[config.mk]
export PLATFORM = ihp-sg13g2
export DESIGN_NAME = fetch_unit
export DESIGN_NICKNAME = d
export VERILOG_FILES = /design/src/rtl/fetch_unit.sv
export SDC_FILE = /design/constraint.sdc
export NUM_CORES = 1
export LEC_CHECK = 0
export ABC_CLOCK_PERIOD_IN_PS = 4090
export BUFFER_PORTS_ARGS = -buffer_cell sg13g2_buf_4
export CAP_MARGIN = 30
export CELL_PAD_IN_SITES_DETAIL_PLACEMENT = 2
export CELL_PAD_IN_SITES_GLOBAL_PLACEMENT = 2
export CORE_MARGIN = 20
export CORE_UTILIZATION = 25
export CTS_BUF_LIST = sg13g2_buf_2 sg13g2_buf_4 sg13g2_buf_8
export CTS_CLUSTER_SIZE = 6
export DETAILED_ROUTE_END_ITERATION = 10
export PLACE_DENSITY = 0.52
export SLEW_MARGIN = 5
export SYNTH_ARGS = -nofsm -noshare
export SYNTH_HDL_FRONTEND = slang
export SYNTH_SLANG_ARGS = --single-unit
[constraint.sdc]
create_clock -name clk -period 4.09 [get_ports clk]
set_input_delay 0.818 -clock clk [delete_from_list [all_inputs] [get_ports clk]]
set_output_delay 0.818 -clock clk [all_outputs]
set_load 0.005 [all_outputs]
[src/rtl/fetch_unit.sv]
// Instruction fetch stage: owns the PC, issues in-order imem reads, buffers up to
// two returned words and presents them to decode, honouring stall and redirects.
module fetch_unit #(
  parameter logic [31:0] RESET_PC     = 32'h0000_0000,
  parameter int unsigned MAX_INFLIGHT = 2
) (
  input  logic        clk,
  input  logic        reset_n,
  output logic        imem_req,
  output logic [31:0] imem_addr,
  input  logic        imem_ready,
  input  logic        imem_rvalid,
  input  logic [31:0] imem_rdata,
  input  logic        stall,
  input  logic        branch_taken,
  input  logic [31:0] branch_target,
  output logic        if_valid,
  output logic [31:0] if_pc,
  output logic [31:0] if_instruction
);

  typedef logic [31:0] instruction_type;

  logic [31:0]     pc;
  logic [1:0]      inflight;
  logic [1:0]      drop;
  logic [1:0]      fifo_count;
  logic            fifo_rd;
  logic            fifo_wr;
  logic [31:0]     fifo_pc   [2];
  instruction_type fifo_word [2];
  logic [31:0]     tag       [2];
  logic            tag_rd;
  logic            tag_wr;

  logic            accept;
  logic            resp;
  logic            push;
  logic            pop;
  logic [2:0]      occupancy;

  always_comb begin
    resp     = imem_rvalid && (inflight != 2'd0);
    if_valid = (fifo_count != 2'd0);
    pop      = if_valid && !stall && !branch_taken;
    push     = resp && (drop == 2'd0) && !branch_taken;
    // A slot freed by this cycle's pop is reusable at once, which is what
    // sustains one instruction per cycle with single-cycle memory.
    occupancy = {1'b0, inflight} + {1'b0, fifo_count} - {2'b00, pop};
    imem_req  = reset_n && !branch_taken && (occupancy < 3'(MAX_INFLIGHT));
    imem_addr = pc;
    accept    = imem_req && imem_ready;
    if_pc          = fifo_pc[fifo_rd];
    if_instruction = fifo_word[fifo_rd];
  end

  always_ff @(posedge clk or negedge reset_n) begin
    if (!reset_n) begin
      pc         <= RESET_PC;
      inflight   <= '0;
      drop       <= '0;
      fifo_count <= '0;
      fifo_rd    <= 1'b0;
      fifo_wr    <= 1'b0;
      tag_rd     <= 1'b0;
      tag_wr     <= 1'b0;
      for (int unsigned i = 0; i < 2; i++) begin
        fifo_pc[i]   <= '0;
        fifo_word[i] <= '0;
        tag[i]       <= '0;
      end
    end else begin
      inflight <= inflight + {1'b0, accept} - {1'b0, resp};
      if (accept) begin
        tag[tag_wr] <= pc;
        tag_wr      <= ~tag_wr;
        pc          <= pc + 32'd4;
      end
      if (resp) begin
        tag_rd <= ~tag_rd;
      end
      if (branch_taken) begin
        // Every request still outstanding after this edge belongs to the old path.
        pc         <= branch_target & 32'hFFFF_FFFC;
        fifo_count <= '0;
        fifo_rd    <= 1'b0;
        fifo_wr    <= 1'b0;
        drop       <= inflight - {1'b0, resp};
      end else begin
        if (resp && (drop != 2'd0)) begin
          drop <= drop - 2'd1;
        end
        if (push) begin
          fifo_pc[fifo_wr]   <= tag[tag_rd];
          fifo_word[fifo_wr] <= imem_rdata;
          fifo_wr            <= ~fifo_wr;
        end
        if (pop) begin
          fifo_rd <= ~fifo_rd;
        end
        fifo_count <= fifo_count + {1'b0, push} - {1'b0, pop};
      end
    end
  end

  // A response with nothing outstanding is a memory protocol error.
  assert property (@(posedge clk) disable iff (!reset_n)
                   !(imem_rvalid && (inflight == 2'd0)));

endmodule
[ihp-sg13g2_excerpts/config.mk]
# Some lines of ihp-sg13g2/config.mk
# The design's config.mk overrides what is set with ?=.
export DONT_USE_CELLS += \
sg13g2_lgcp_1 \
sg13g2_sighold \
sg13g2_slgcp_1 \
sg13g2_dfrbp_2
export CORE_MARGIN ?= 17.5
export PLACE_DENSITY ?= 0.65
export MIN_ROUTING_LAYER    ?= Metal2
export MAX_ROUTING_LAYER    ?= Metal5
[ihp-sg13g2_excerpts/tech.lef]
# Some lines of ihp-sg13g2/lef/sg13g2_tech.lef
LAYER Metal2
  TYPE ROUTING ;
  DIRECTION VERTICAL ;
  PITCH 0.48 ;
  WIDTH 0.20 ;
END Metal2
LAYER Metal3
  TYPE ROUTING ;
  DIRECTION HORIZONTAL ;
  PITCH 0.42 ;
  WIDTH 0.20 ;
END Metal3
LAYER Metal4
  TYPE ROUTING ;
  DIRECTION VERTICAL ;
  PITCH 0.48 ;
  WIDTH 0.20 ;
END Metal4
LAYER Metal5
  TYPE ROUTING ;
  DIRECTION HORIZONTAL ;
  PITCH 0.42 ;
  WIDTH 0.20 ;
END Metal5
# Some lines of ihp-sg13g2/lef/sg13g2_stdcell.lef
SITE CoreSite
  CLASS CORE ;
  SIZE 0.48 BY 3.78 ;
END CoreSite
[ihp-sg13g2_excerpts/setRC.tcl]
# Some lines of ihp-sg13g2/setRC.tcl
# kohm/um and pF/um, for estimates until the routed wires are extracted.
set_layer_rc -layer Metal2 -resistance 2.53519E-03 -capacitance 1.69121E-04
set_layer_rc -layer Metal3 -resistance 1.54329E-03 -capacitance 1.82832E-04
set_layer_rc -layer Metal4 -resistance 6.31424E-04 -capacitance 1.66454E-04
set_layer_rc -layer Metal5 -resistance 6.84051E-04 -capacitance 8.57431E-05
set_wire_rc -signal -resistance 2.07259E-03 -capacitance 1.73072E-04
set_wire_rc -clock -resistance 2.48603E-03 -capacitance 1.44812E-04
[ihp-sg13g2_excerpts/cells.lib]
/* Excerpt of the cell library that the flow read, with its values unchanged. Cells: for some kinds
   of gate, the type with the most total area after synthesis of the first run. Some cells of the
   worst setup path after synthesis of the first run are included. Some of that path's arcs have
   their delay table, with only the index points near the path's slews and loads. Everything else is
   left out. */
/* ihp-sg13g2/lib/sg13g2_stdcell_typ_1p20V_25C.lib */
library (sg13g2_stdcell_typ_1p20V_25C) {
  delay_model : table_lookup;
  capacitive_load_unit (1,pf);
  leakage_power_unit : "1pW";
  time_unit : "1ns";
  voltage_unit : "1V";
  input_threshold_pct_fall : 50;
  input_threshold_pct_rise : 50;
  nom_temperature : 25;
  nom_voltage : 1.2;
  output_threshold_pct_fall : 50;
  output_threshold_pct_rise : 50;
  slew_lower_threshold_pct_fall : 20;
  slew_lower_threshold_pct_rise : 20;
  slew_upper_threshold_pct_fall : 80;
  slew_upper_threshold_pct_rise : 80;
  operating_conditions (sg13g2_stdcell_typ_1p20V_25C) {
    process : 1;
    temperature : 25;
    voltage : 1.2;
  }
  lu_table_template (TIMING_DELAY_7x7ds1) {
    variable_1 : input_net_transition;
    variable_2 : total_output_net_capacitance;
  }
  cell (sg13g2_a21oi_1) {
    area : 9.072;
    cell_leakage_power : 114.477;
    pin (Y) {
      direction : "output";
      function : "!((A1*A2)+B1)";
      max_capacitance : 0.3;
    }
    pin (A1) {
      direction : "input";
      capacitance : 0.00301392;
    }
    pin (A2) {
      direction : "input";
      capacitance : 0.00304949;
    }
    pin (B1) {
      direction : "input";
      capacitance : 0.00287829;
    }
  }
  cell (sg13g2_buf_1) {
    area : 7.2576;
    pin (X) {
      direction : "output";
      function : "A";
      max_capacitance : 0.3;
      timing () {
        related_pin : "A";
        timing_sense : positive_unate;
        timing_type : combinational;
        cell_fall (TIMING_DELAY_7x7ds1) {
          index_1 ("0.0186, 0.0966, 0.174, 0.3294");
          index_2 ("0.001, 0.0234, 0.039");
          values ( \
            "0.0526983, 0.107891, 0.142774", \
            "0.0854813, 0.142136, 0.177085", \
            "0.105421, 0.163464, 0.198522", \
            "0.132725, 0.194589, 0.229552" \
          );
        }
      }
    }
    pin (A) {
      direction : "input";
      capacitance : 0.00226339;
    }
  }
  cell (sg13g2_dfrbpq_1) {
    area : 48.9888;
    cell_leakage_power : 510.516;
    pin (Q) {
      direction : "output";
      function : "IQ";
      max_capacitance : 0.3;
    }
    pin (CLK) {
      direction : "input";
      capacitance : 0.00276968;
    }
    pin (D) {
      direction : "input";
      capacitance : 0.00141962;
    }
    pin (RESET_B) {
      direction : "input";
      capacitance : 0.00508666;
    }
    ff (IQ,IQN) {
      clear : "RESET_B'";
      clocked_on : "CLK";
      next_state : "D";
    }
  }
  cell (sg13g2_mux2_1) {
    area : 18.144;
    cell_leakage_power : 246.339;
    pin (X) {
      direction : "output";
      function : "(!S*A0)+(S*A1)";
      max_capacitance : 0.3;
    }
    pin (A0) {
      direction : "input";
      capacitance : 0.00278055;
    }
    pin (A1) {
      direction : "input";
      capacitance : 0.00288461;
    }
    pin (S) {
      direction : "input";
      capacitance : 0.00505031;
    }
  }
  cell (sg13g2_nor4_1) {
    area : 10.8864;
    pin (Y) {
      direction : "output";
      function : "!(A+B+C+D)";
      max_capacitance : 0.3;
      timing () {
        related_pin : "B";
        timing_sense : negative_unate;
        timing_type : combinational;
        cell_rise (TIMING_DELAY_7x7ds1) {
          index_1 ("0.0966, 0.174");
          index_2 ("0.001, 0.0234");
          values ( \
            "0.136035, 0.404107", \
            "0.152795, 0.425111" \
          );
        }
      }
    }
    pin (A) {
      direction : "input";
      capacitance : 0.00298675;
    }
    pin (B) {
      direction : "input";
      capacitance : 0.003003;
    }
    pin (C) {
      direction : "input";
      capacitance : 0.00297233;
    }
    pin (D) {
      direction : "input";
      capacitance : 0.00283259;
    }
  }
}
* Use of the excerpt's cells after synthesis of the first run
** Cells by type
- dfrbpq_1 :: number 224, total area 10973.5 µm²
- mux2_1 :: number 183, total area 3320.4 µm²
- a21oi_1 :: number 96, total area 870.9 µm²
- buf_1 :: number 34, total area 246.8 µm²
- nor4_1 :: number 4, total area 43.5 µm²
- types not in the excerpt (28) :: number 368, total area 4038.7 µm²
- total :: number 909, total area 19493.8 µm²

* Cell delays on the worst setup path before layout of the first run
OpenSTA, ideal clock, no wires.
** Start of the path
- Path kind :: input-to-output
- Arrival at the input port :: 0.8180 ns
** Arcs
- buf_1 :: pins A to X, edge in and out fall to fall, slew at the input 0.0000 ns, output load 0.0189 pF, arc delay 0.0888 ns, output arrival 0.9068 ns
- buf_1 :: pins A to X, edge in and out fall to fall, slew at the input 0.0665 ns, output load 0.0295 pF, arc delay 0.1427 ns, output arrival 1.0495 ns
- buf_1 :: pins A to X, edge in and out fall to fall, slew at the input 0.0984 ns, output load 0.0305 pF, arc delay 0.1586 ns, output arrival 1.2080 ns
- nor4_1 :: pins B to Y, edge in and out fall to rise, slew at the input 0.1015 ns, output load 0.0050 pF, arc delay 0.1850 ns, output arrival 1.3931 ns
** End of the path
- Arrival :: 1.3931 ns
- Required time :: 3.2720 ns
- Path slack :: 1.8789 ns

==> flow_metrics.tcl, run 1 <==
set metrics [dict create \
    critPathLaunch "reset_n" \
    cap_violations 0 \
    drt_pass1_iterations 4 \
    cp_num_buf_inv 9 \
    critical_path.top_delay_family "buffers and inverters" \
    ys_warn_count 1 \
    rr_startpoint "inflight[0]" \
    worst_slew_pin_slew_ns 0.5731 \
    grt_pass1_vias 8393 \
    cpMostUsedCell "buf_1" \
    hp-start "tag[18]" \
    worstPathRequired_ns 4.20 \
    first_iter_violations 195 \
    clock-sinks 224 \
    post_cts_resized 0 \
    tns_ns 0 \
    nets 1224 \
    power.total_mw 7.460 \
    grt_max_degree 9 \
    peakVddDrop_mv 8.948 \
    hold_buffers 0 \
    wl_per_cell_um 37.14 \
    grt_setup_unrepaired "no" \
    timing.fmax_ghz 0.3958 \
    vias_per_cell 6.272 \
    synth.cell_area_sq_um 19490 \
    cts_root_buf "buf_8" \
    die_y_um 319.2 \
    drive_gt1_share_pct 18.53 \
    drv_fanout 0 \
    crit_chain "buf_4 > buf_1 > buf_1 > buf_1 > buf_1 > buf_1 > buf_1 > buf_1 > buf_1" \
    fin_skew_ns 0.006993 \
    grtUsageTotal_pct 5.560 \
    htreeDepth 3 \
    power_density_nw_per_um2 331.6 \
    worstSetupPathType "input pin to async pin" \
    fin_crit_sh_pct 61.77 \
    placementRows 73 \
    cp-start-kind "input pin" \
    period_minus_slack_ns 2.527 \
    cts.path.max_buffers 3 \
    setup_viol 0 \
    initial_core_util_pct 25.33 \
    slew_headroom_pct 77.14 \
    postCtsSetupBuffers 0 \
    drc_errors 0 \
    status "finished, final reports clean" \
    io_pins 168 \
    place.gp.congestion 0.5216 \
    p_leak_nw 3517 \
    cp-end-kind "async pin" \
    core-area_sq_um 76950 \
    synth_cells 909 \
    yosysSeqAreaShare_pct 56.29 \
    hpwl_mm 33.46 \
    n_tap_cell 0 \
    antenna_cells 0 \
    place.port_buffers 161 \
    ys_ff_latch 224 \
    die_area_sq_um 101900 \
    tritoncts "built" \
    die_w_um 319.2 \
    grt_pass1_wl_mm 64.52 \
    clkTransAtPathRegs_ns 0.03 \
    max_stage_delay_ns 0.25 \
    totalWireLength_mm 42.90 \
    syn_avg_cell_area_sq_um 21.45 \
    vias 7244 \
    synth_cell_types 33 \
    hold_viol_final 0 \
    cp.arrival_ns 2.64 \
    antenna_found_initial 0 \
    grt_overflow 0 \
    final_max_slew_viol_count 0 \
    hold_class "flop to flop" \
    syn_to_final_growth_pct 15.40 \
    numCtsBuffers 47 \
    insertion_delay_ns 0.29 \
    drtAntennaViolNets 0 \
    nFillCells 5212 \
    slowest_stage "buf_1" \
    crit_fanout 8 \
]
==> cells by family after synthesis <==
| logic type | Yosys count | synth area share (%) |
|---|---|---|
| simple gates | 228 | 10.16 |
| flops | 224 | 56.29 |
| mux | 183 | 17.03 |
| compound gates | 144 | 6.812 |
| buf+inv | 99 | 7.427 |
| xor+xnor | 30 | 2.234 |
| other cells | 1 | 0.03723 |
==> power by group <==
group          total (mW)  internal, mW  switching (mW)
sequential           4.36          4.07           0.291
combinational        1.59         0.954           0.636
clock                1.51         0.882           0.628
==> stage by stage <==
stage	cell area, sq um	std cells	worst slack, ns	util [%]	hold WS, ns
after detailed placement	21330	1105	1.134	27.72	0.2793
final	22500	1155	1.563	29.23	0.2850
after global routing	22500	1155	1.329	29.23	0.3010
after CTS	22500	1155	1.478	29.23	0.2890
after floorplan	19520	912	1.879	-	0.2632
after global placement	21330	1105	1.169	27.72	0.2754
==> sequential cells by signal, indices dropped and copies added, names as in the netlist <==
| register | cells |
|---|---|
| drop | 2 |
| fifo_count | 2 |
| fifo_pc | 60 |
| fifo_rd | 1 |
| fifo_word | 64 |
| fifo_wr | 1 |
| imem_addr | 30 |
| inflight | 2 |
| tag | 60 |
| tag_rd | 1 |
| tag_wr | 1 |
==> cell type report <==
cell class                 instances  area (sq um)  area share [%]
clock buffer                      49          1156           5.138
multi-input combinational        585          7065           31.41
inverter                          15         83.46          0.3710
clock inverter                     1         10.89         0.04839
sequential                       224         10970           48.78
timing repair buffer             277          3179           14.13
tie                                4         29.03          0.1290
==> routing by layer <==
layer	GRT usage, %	part of all wire (%)	vias up	routed length [um]
Metal4	0	0.49	0	210
Metal5	0	0	-	0
Metal2	12.38	49	3404	21120
Metal3	10.05	50	15	21580
Metal1	-	-	3825	-
==> worst paths after layout <==
check	endpoint	slack [ns]	cells after the start
max in group clk	tag[36]	1.62	8
setup reg to reg	tag[36]	1.83	8
setup / recovery	fifo_word[31]	1.56	9
hold reg to reg	tag[18]	0.28	2
min in group asynchronous	tag[47]	0.93	2
hold / removal	tag[18]	0.28	2
==> cell usage in the layout (no fill, tap or decap), drive strengths merged, types with 5 or more instances in the layout <==
master / instances
nor2: 71
a21oi: 96
nand4: 28
dfrbpq: 224
and2: 7
inv: 16
nor2b: 33
nor3: 9
nand3: 9
nand2: 47
o21ai: 41
xor2: 17
nor4: 5
and4: 5
mux2: 183
buf: 326
xnor2: 13
==> tightest hold or removal path: stages (launching register included) <==
cell      delay [ns]
dfrbpq_1        0.18
nand2_1         0.04
o21ai_1         0.04
==> synth_stat cells, drive strengths merged <==
library cell / instances / area, sq um
a21o: 1 / 12.70
a21oi: 96 / 870.9
a221oi: 2 / 29.03
a22oi: 4 / 43.39
and2: 7 / 63.50
and3: 4 / 50.80
and4: 5 / 72.58
buf: 84 / 1364
dfrbpq: 224 / 10970
inv: 15 / 83.46
mux2: 183 / 3320
nand2: 47 / 344.7
nand2b: 3 / 27.22
nand3: 9 / 81.65
nand3b: 1 / 12.70
nand4: 28 / 304.8
nor2: 71 / 515.3
nor2b: 33 / 299.4
nor3: 9 / 81.65
nor4: 5 / 65.32
o21ai: 41 / 372.0
or2: 4 / 36.29
or3: 2 / 25.40
tielo: 1 / 7.258
xnor2: 13 / 188.7
xor2: 17 / 246.8
Note: power is estimated with default switching activity, not from simulation.
==> run 2, diff against run 1 <==
ABC_CLOCK_PERIOD_IN_PS = 2200   (was 4090)
PLACE_DENSITY = 0.54   (was 0.52)
clock period = 2.2 ns   (was 4.09 ns; I/O delays follow)
==> run 2 against run 1 <==
- clock skew increased by 0.0019 ns
- non-clock buffer count increased by 16
- flip-flop and latch count unchanged
- worst hold slack got worse by 0.0025 ns
- final cell count increased by 1.5%
- design area increased by 0.98%
- sequential share of layout area decreased by 0.48 points
==> flow_metrics.tcl, run 2 (same netlist as run 1, synthesis figures left out) <==
set metrics [dict create \
    drt_pass1_iterations 4 \
    place.port_buffers 161 \
    cap_violations 0 \
    cts_root_buf "buf_8" \
    largest_reg_flops 64 \
    fin_util_pct 29.52 \
    antenna_cells 0 \
    nFillCells 5222 \
    die_area_sq_um 101900 \
    wl_metal4_um 148 \
    cp.arrival_ns 1.48 \
    die_y_um 319.2 \
    insertion_delay_ns 0.29 \
    pwr-share-comb_pct 21.4 \
    io_pins 168 \
    regMostFlops "fifo_word" \
    power_density_nw_per_um2 610.9 \
    cpMostUsedCell "buf_4" \
    tns_ns 0 \
    hp-start "tag[23]" \
    clock-sinks 224 \
    max_stage_delay_ns 0.41 \
    netSwitchingPower_mw 2.861 \
    r2r-end "imem_addr[19]" \
    htreeDepth 3 \
    clkTransAtPathRegs_ns 0.03 \
    cp-start-kind "flop" \
    final_common_cell "dfrbpq_1" \
    fin_crit_sh_pct 87.41 \
    numCtsBuffers 47 \
    hold_class "flop to flop" \
    setup_viol 0 \
    initial_core_util_pct 25.33 \
    final_max_slew_viol_count 0 \
    crit_fanout 8 \
    postCtsSetupBuffers 0 \
    hold_end "tag[23]" \
    place.gp.congestion 0.5233 \
    layout_common_cells "224 x dfrbpq_1, 183 x mux2_1, 163 x buf_4, 122 x buf_1, 96 x a21oi_1" \
    critPathLaunch "fifo_rd" \
    metal3WireLength_mm 21.47 \
    hold_buffers 0 \
    cp-end-kind "output pin" \
    wl_per_cell_um 37.01 \
    wl_metal2_mm 21.76 \
    grt_max_degree 9 \
    power.share.switching_pct 20.61 \
    power.share.clock_pct 20.2 \
    largestRegisters "fifo_word (64), fifo_pc (60), tag (60)" \
    grt_pass1_vias 8364 \
    seq_power_share_pct 58.4 \
    cp_num_buf_inv 3 \
    die_w_um 319.2 \
    p_leak_nw 3512 \
    drive_gt1_share_pct 19.11 \
    reg2reg_setup_slack_ns 0.46 \
    antenna_found_initial 0 \
    syn_to_final_growth_pct 16.54 \
    status "finished, final reports clean" \
    cts.path.max_buffers 3 \
    grt_overflow 0 \
    core-area_sq_um 76950 \
    hold_viol_final 0 \
    first_iter_violations 227 \
    slew_headroom_pct 81.98 \
    critical_path.top_delay_family "buffers and inverters" \
    drv_fanout 0 \
    placementRows 73 \
    peakVddDrop_mv 6.136 \
    crit_chain "buf_4 > buf_1 > mux2_1 > buf_4" \
    grtUsageTotal_pct 5.609 \
    routed.top_layer "Metal4" \
    grt_setup_unrepaired "no" \
    internal_power_mw 11.01 \
    drc_errors 0 \
    r2r_cells 8 \
    worst_slew_pin_slew_ns 0.4519 \
    worstSetupPathType "flop to output pin" \
    vias_per_cell 6.168 \
    vias 7229 \
    post_cts_resized 0 \
    whs_path_depth 2 \
    timing.fmax_ghz 0.5200 \
    totalWireLength_mm 43.38 \
    tritoncts "built" \
    hpwl_mm 34.24 \
    period_minus_slack_ns 1.923 \
    grt_pass1_wl_mm 65.22 \
    rr_startpoint "inflight[0]" \
    nets 1240 \
    worstPathRequired_ns 1.76 \
    n_tap_cell 0 \
    drtAntennaViolNets 0 \
    slowest_stage "dfrbpq_1" \
    fin_skew_ns 0.008888 \
]
==> run 2: changes by cell type in the layout (fill, tap and decap cells not counted), sizes merged <==
cell and delta:
buf +17
==> run 2: cell type report <==
type | instances | area [sq um] | share of cell area [%]
clock buffers | 50 | 1179 | 5.191
clock inverters | 1 | 5.443 | 0.02396
tie cells | 4 | 29.03 | 0.1278
flip-flops and latches | 224 | 10970 | 48.30
repair buffers | 293 | 3382 | 14.89
inverters | 15 | 83.46 | 0.3674
multi-input cells | 585 | 7065 | 31.10
==> run 2: layer usage <==
| metal | track usage (%) | vias up |
|---|---|---|
| Metal1 | - | 3865 |
| Metal2 | 12.58 | 3336 |
| Metal3 | 10.07 | 28 |
| Metal4 | 0 | 0 |
| Metal5 | 0 | - |
==> run 2: worst max path at each step <==
stage                                to  slack [ns]  depth (start not counted)
final                          if_pc[2]        0.28                          4
after floorplan                 tag[34]        0.68                          9
after global routing           if_pc[5]        0.07                          4
after CTS                      if_pc[5]        0.15                          4
after global placement     imem_addr[8]        0.27                          8
after detailed placement  imem_addr[19]        0.27                          8
==> run 2: worst min-delay path, cell delays in order, from the launching register on <==
cell and delay (ns):
dfrbpq_1 0.17, nand2_1 0.04, o21ai_1 0.04
==> run 2: metrics by stage <==
| stage | setup slack (ns) | instance area, sq um | total power [mW] | instances | hold slack [ns] |
|---|---|---|---|---|---|
| final | 0.2769 | 22720 | 13.88 | 1172 | 0.2825 |
| after global routing | 0.06549 | 22720 | 14.65 | 1172 | 0.2671 |
| after CTS | 0.1514 | 22720 | 14.13 | 1172 | 0.2779 |
| after detailed placement | 0.2723 | 21530 | 11.26 | 1121 | 0.2814 |
| after global placement | 0.2729 | 21530 | 11.19 | 1121 | 0.2779 |
| after floorplan | 0.6773 | 19520 | 9.667 | 912 | 0.2632 |
==> run 2: power by group through the flow <==
stage	Clock, mW	Combinational, mW	Sequential [mW]
finish	2.81	2.97	8.10
global placement	0	3.05	8.14
CTS	2.89	3.11	8.13
detailed placement	0	3.09	8.17
floorplan	0	1.73	7.94
global route	3.06	3.36	8.23
==> run 3, diff against run 2 <==
ABC_AREA = 1   (was default)
PLACE_DENSITY = 0.57   (was 0.54)
==> run 3 against run 2 <==
- worst setup slack lost 0.25 ns
- fmax fell by 12%
- core utilization increased by 2.0 points
- largest power group unchanged
==> flow_metrics.tcl, run 3 <==
set metrics [dict create \
    vias_per_cell 5.780 \
    power_density_nw_per_um2 619.0 \
    initial_core_util_pct 25.49 \
    drt_pass1_iterations 4 \
    nets 1473 \
    slew_headroom_pct 89.89 \
    first_iter_violations 286 \
    grt_max_degree 9 \
    setup_viol 0 \
    cap_violations 0 \
    drive_gt1_share_pct 17.76 \
    cts.path.max_buffers 3 \
    drv_fanout 0 \
    worstPathRequired_ns 2.36 \
    multi_input_area_sq_um 6369 \
    largestRegisters "fifo_word (64), fifo_pc (60), tag (60)" \
    io_pins 168 \
    syn_to_final_growth_pct 23.55 \
    crit_chain "nand3_1 > nor3_2 > nand4_1 > nor3_2 > nand4_1 > nor3_2 > nand4_1 > buf_2 > nor3_2 > nand4_1 > buf_2 > nor3_2 > buf_2 > nand3_1 > nand2b_2 > nand3_1 > nand2_1" \
    drc_errors 0 \
    crit_fanout 3 \
    die_y_um 313.1 \
    period_minus_slack_ns 2.173 \
    final_common_cell "dfrbpq_1" \
    timing.fmax_ghz 0.4601 \
    cp-end-kind "flop" \
    hold_viol_final 0 \
    synth_most_common_cell "dfrbpq_1" \
    grt_overflow 0 \
    wl_per_cell_um 31.33 \
    hpwl_mm 35.33 \
    synth.area.top_cells "dfrbpq_1 59%, o21ai_1 7.1%, mux2_1 6.7%" \
    max_stage_delay_ns 0.19 \
    cp-start-kind "flop" \
    insertion_delay_ns 0.28 \
    die_w_um 313.1 \
    cpMostUsedCell "nor3_2" \
    antenna_found_initial 0 \
    syn_avg_cell_area_sq_um 17.10 \
    fin_crit_sh_pct 98.79 \
    cts_root_buf "buf_8" \
    nFillCells 5021 \
    hold_class "flop to flop" \
    worstSetupPathType "flop to flop" \
    place.port_buffers 161 \
    numCtsBuffers 47 \
    yosysSeqAreaShare_pct 58.84 \
    grt_setup_unrepaired "yes" \
    synth_cells 1091 \
    grtUsageTotal_pct 5.842 \
    final_max_slew_viol_count 0 \
    reg2reg_setup_slack_ns 0.03 \
    slowest_stage "nand4_1" \
    synth.cell_area_sq_um 18650 \
    clkTransAtPathRegs_ns 0.03 \
    power.total_mw 14.26 \
    vias 8138 \
    status "finished, final reports clean" \
    placed_area_sq_um 21760 \
    seq_area_sq_um 10980 \
    tritoncts "built" \
    p_leak_nw 3238 \
    core-area_sq_um 73170 \
    synth_top_area_share_pct 58.84 \
    die_area_sq_um 98060 \
    fin_cells 1408 \
    fin_area_sq_um 23040 \
    antenna_cells 0 \
    regMostFlops "fifo_word" \
    largest_reg_flops 64 \
    synth_top_cell_by_area "dfrbpq_1" \
    place.gp.congestion 0.5093 \
    grt_pass1_wl_mm 66.95 \
    fin_skew_ns 0.007866 \
    dp_cells 1344 \
    peakVddDrop_mv 13.01 \
    n_tap_cell 0 \
    ys_warn_count 1 \
    synth_cell_types 24 \
    totalWireLength_mm 44.12 \
    hold_buffers 0 \
    worst_slew_pin_slew_ns 0.2536 \
    htreeDepth 3 \
    cp.arrival_ns 2.33 \
    ys.flop_type "dfrbpq_1" \
    drtAntennaViolNets 0 \
    placementRows 71 \
    grt_pass1_vias 9334 \
    yosys-top-cells-count "224 x dfrbpq_1, 164 x nand2_1, 146 x o21ai_1" \
    layout_common_cells "222 x dfrbpq_1, 165 x buf_4, 164 x nand2_1, 150 x buf_1, 146 x o21ai_1" \
    ys_ff_latch 224 \
    clock-sinks 224 \
]
## run 3: routing by layer
| layer | global-route usage (%) | vias to the layer above | wire, um |
|---|---|---|---|
| Metal2 | 13.16 | 3746 | 22320 |
| Metal3 | 10.44 | 15 | 21710 |
| Metal1 | - | 4377 | - |
| Metal5 | 0 | - | 0 |
| Metal4 | 0 | 0 | 84 |
## run 3: worst max-delay path: cells and delay by family, from the launching register on
family                 cells  cell delay [ns]
AND/OR/NAND/NOR           14             1.54
buffers and inverters      3             0.34
flip-flops                 1             0.18
## run 3: cell families after synthesis
group / count (synthesis) / share of synthesized area [%]
mux: 70 / 6.819
compound gates: 264 / 13.10
flops: 224 / 58.84
other cells: 1 / 0.03891
simple gates: 307 / 12.67
xor+xnor: 20 / 1.556
buf+inv: 205 / 6.985
## run 3: stage by stage
step	setup WS, ns	utilization, %	hold slack [ns]	setup TNS (ns)
4_1_cts	0.005067	31.43	0.2968	0
3_5_place_dp	-0.04317	29.74	0.2858	-0.05712
2_1_floorplan	-0.1353	-	0.2692	-0.5126
6_report	0.02652	31.49	0.2948	0
3_3_place_gp	0.01762	29.74	0.2820	0
5_1_grt	-0.2112	31.49	0.2995	-1.074
## run 3: final timing paths
kind / from / end / depth (start not counted)
worst max-delay path: imem_addr[4] / imem_addr[31] / 17
worst min-delay path: tag_wr / tag_wr / 1
worst max register to register: imem_addr[4] / imem_addr[31] / 17
worst min register to register: tag_wr / tag_wr / 1
max in group asynchronous: reset_n / fifo_word[36] / 5
min in group asynchronous: reset_n / imem_addr[5] / 1
## run 3: layout make-up
class	instances	share of cell area, %
Inverter	128	3.023
Sequential cell	224	47.63
Timing Repair Buffer	337	16.36
Multi-Input combinational cell	661	27.64
Clock buffer	53	5.173
Tie cell	4	0.1260
Clock inverter	1	0.04724
## run 3: timing repair
action,4_1_cts,5_1_grt
setup buffers,4,8
pin swaps,1,2
endpoints found under the hold margin,0,0
resized for setup,2,0
cloned,0,0
setup endpoints to repair,2,8
## run 3: report_power, final
part | internal, mW | switching (mW) | total (mW)
clock | 1.68 | 1.14 | 2.82
sequential | 7.72 | 0.482 | 8.20
combinational | 1.65 | 1.60 | 3.24
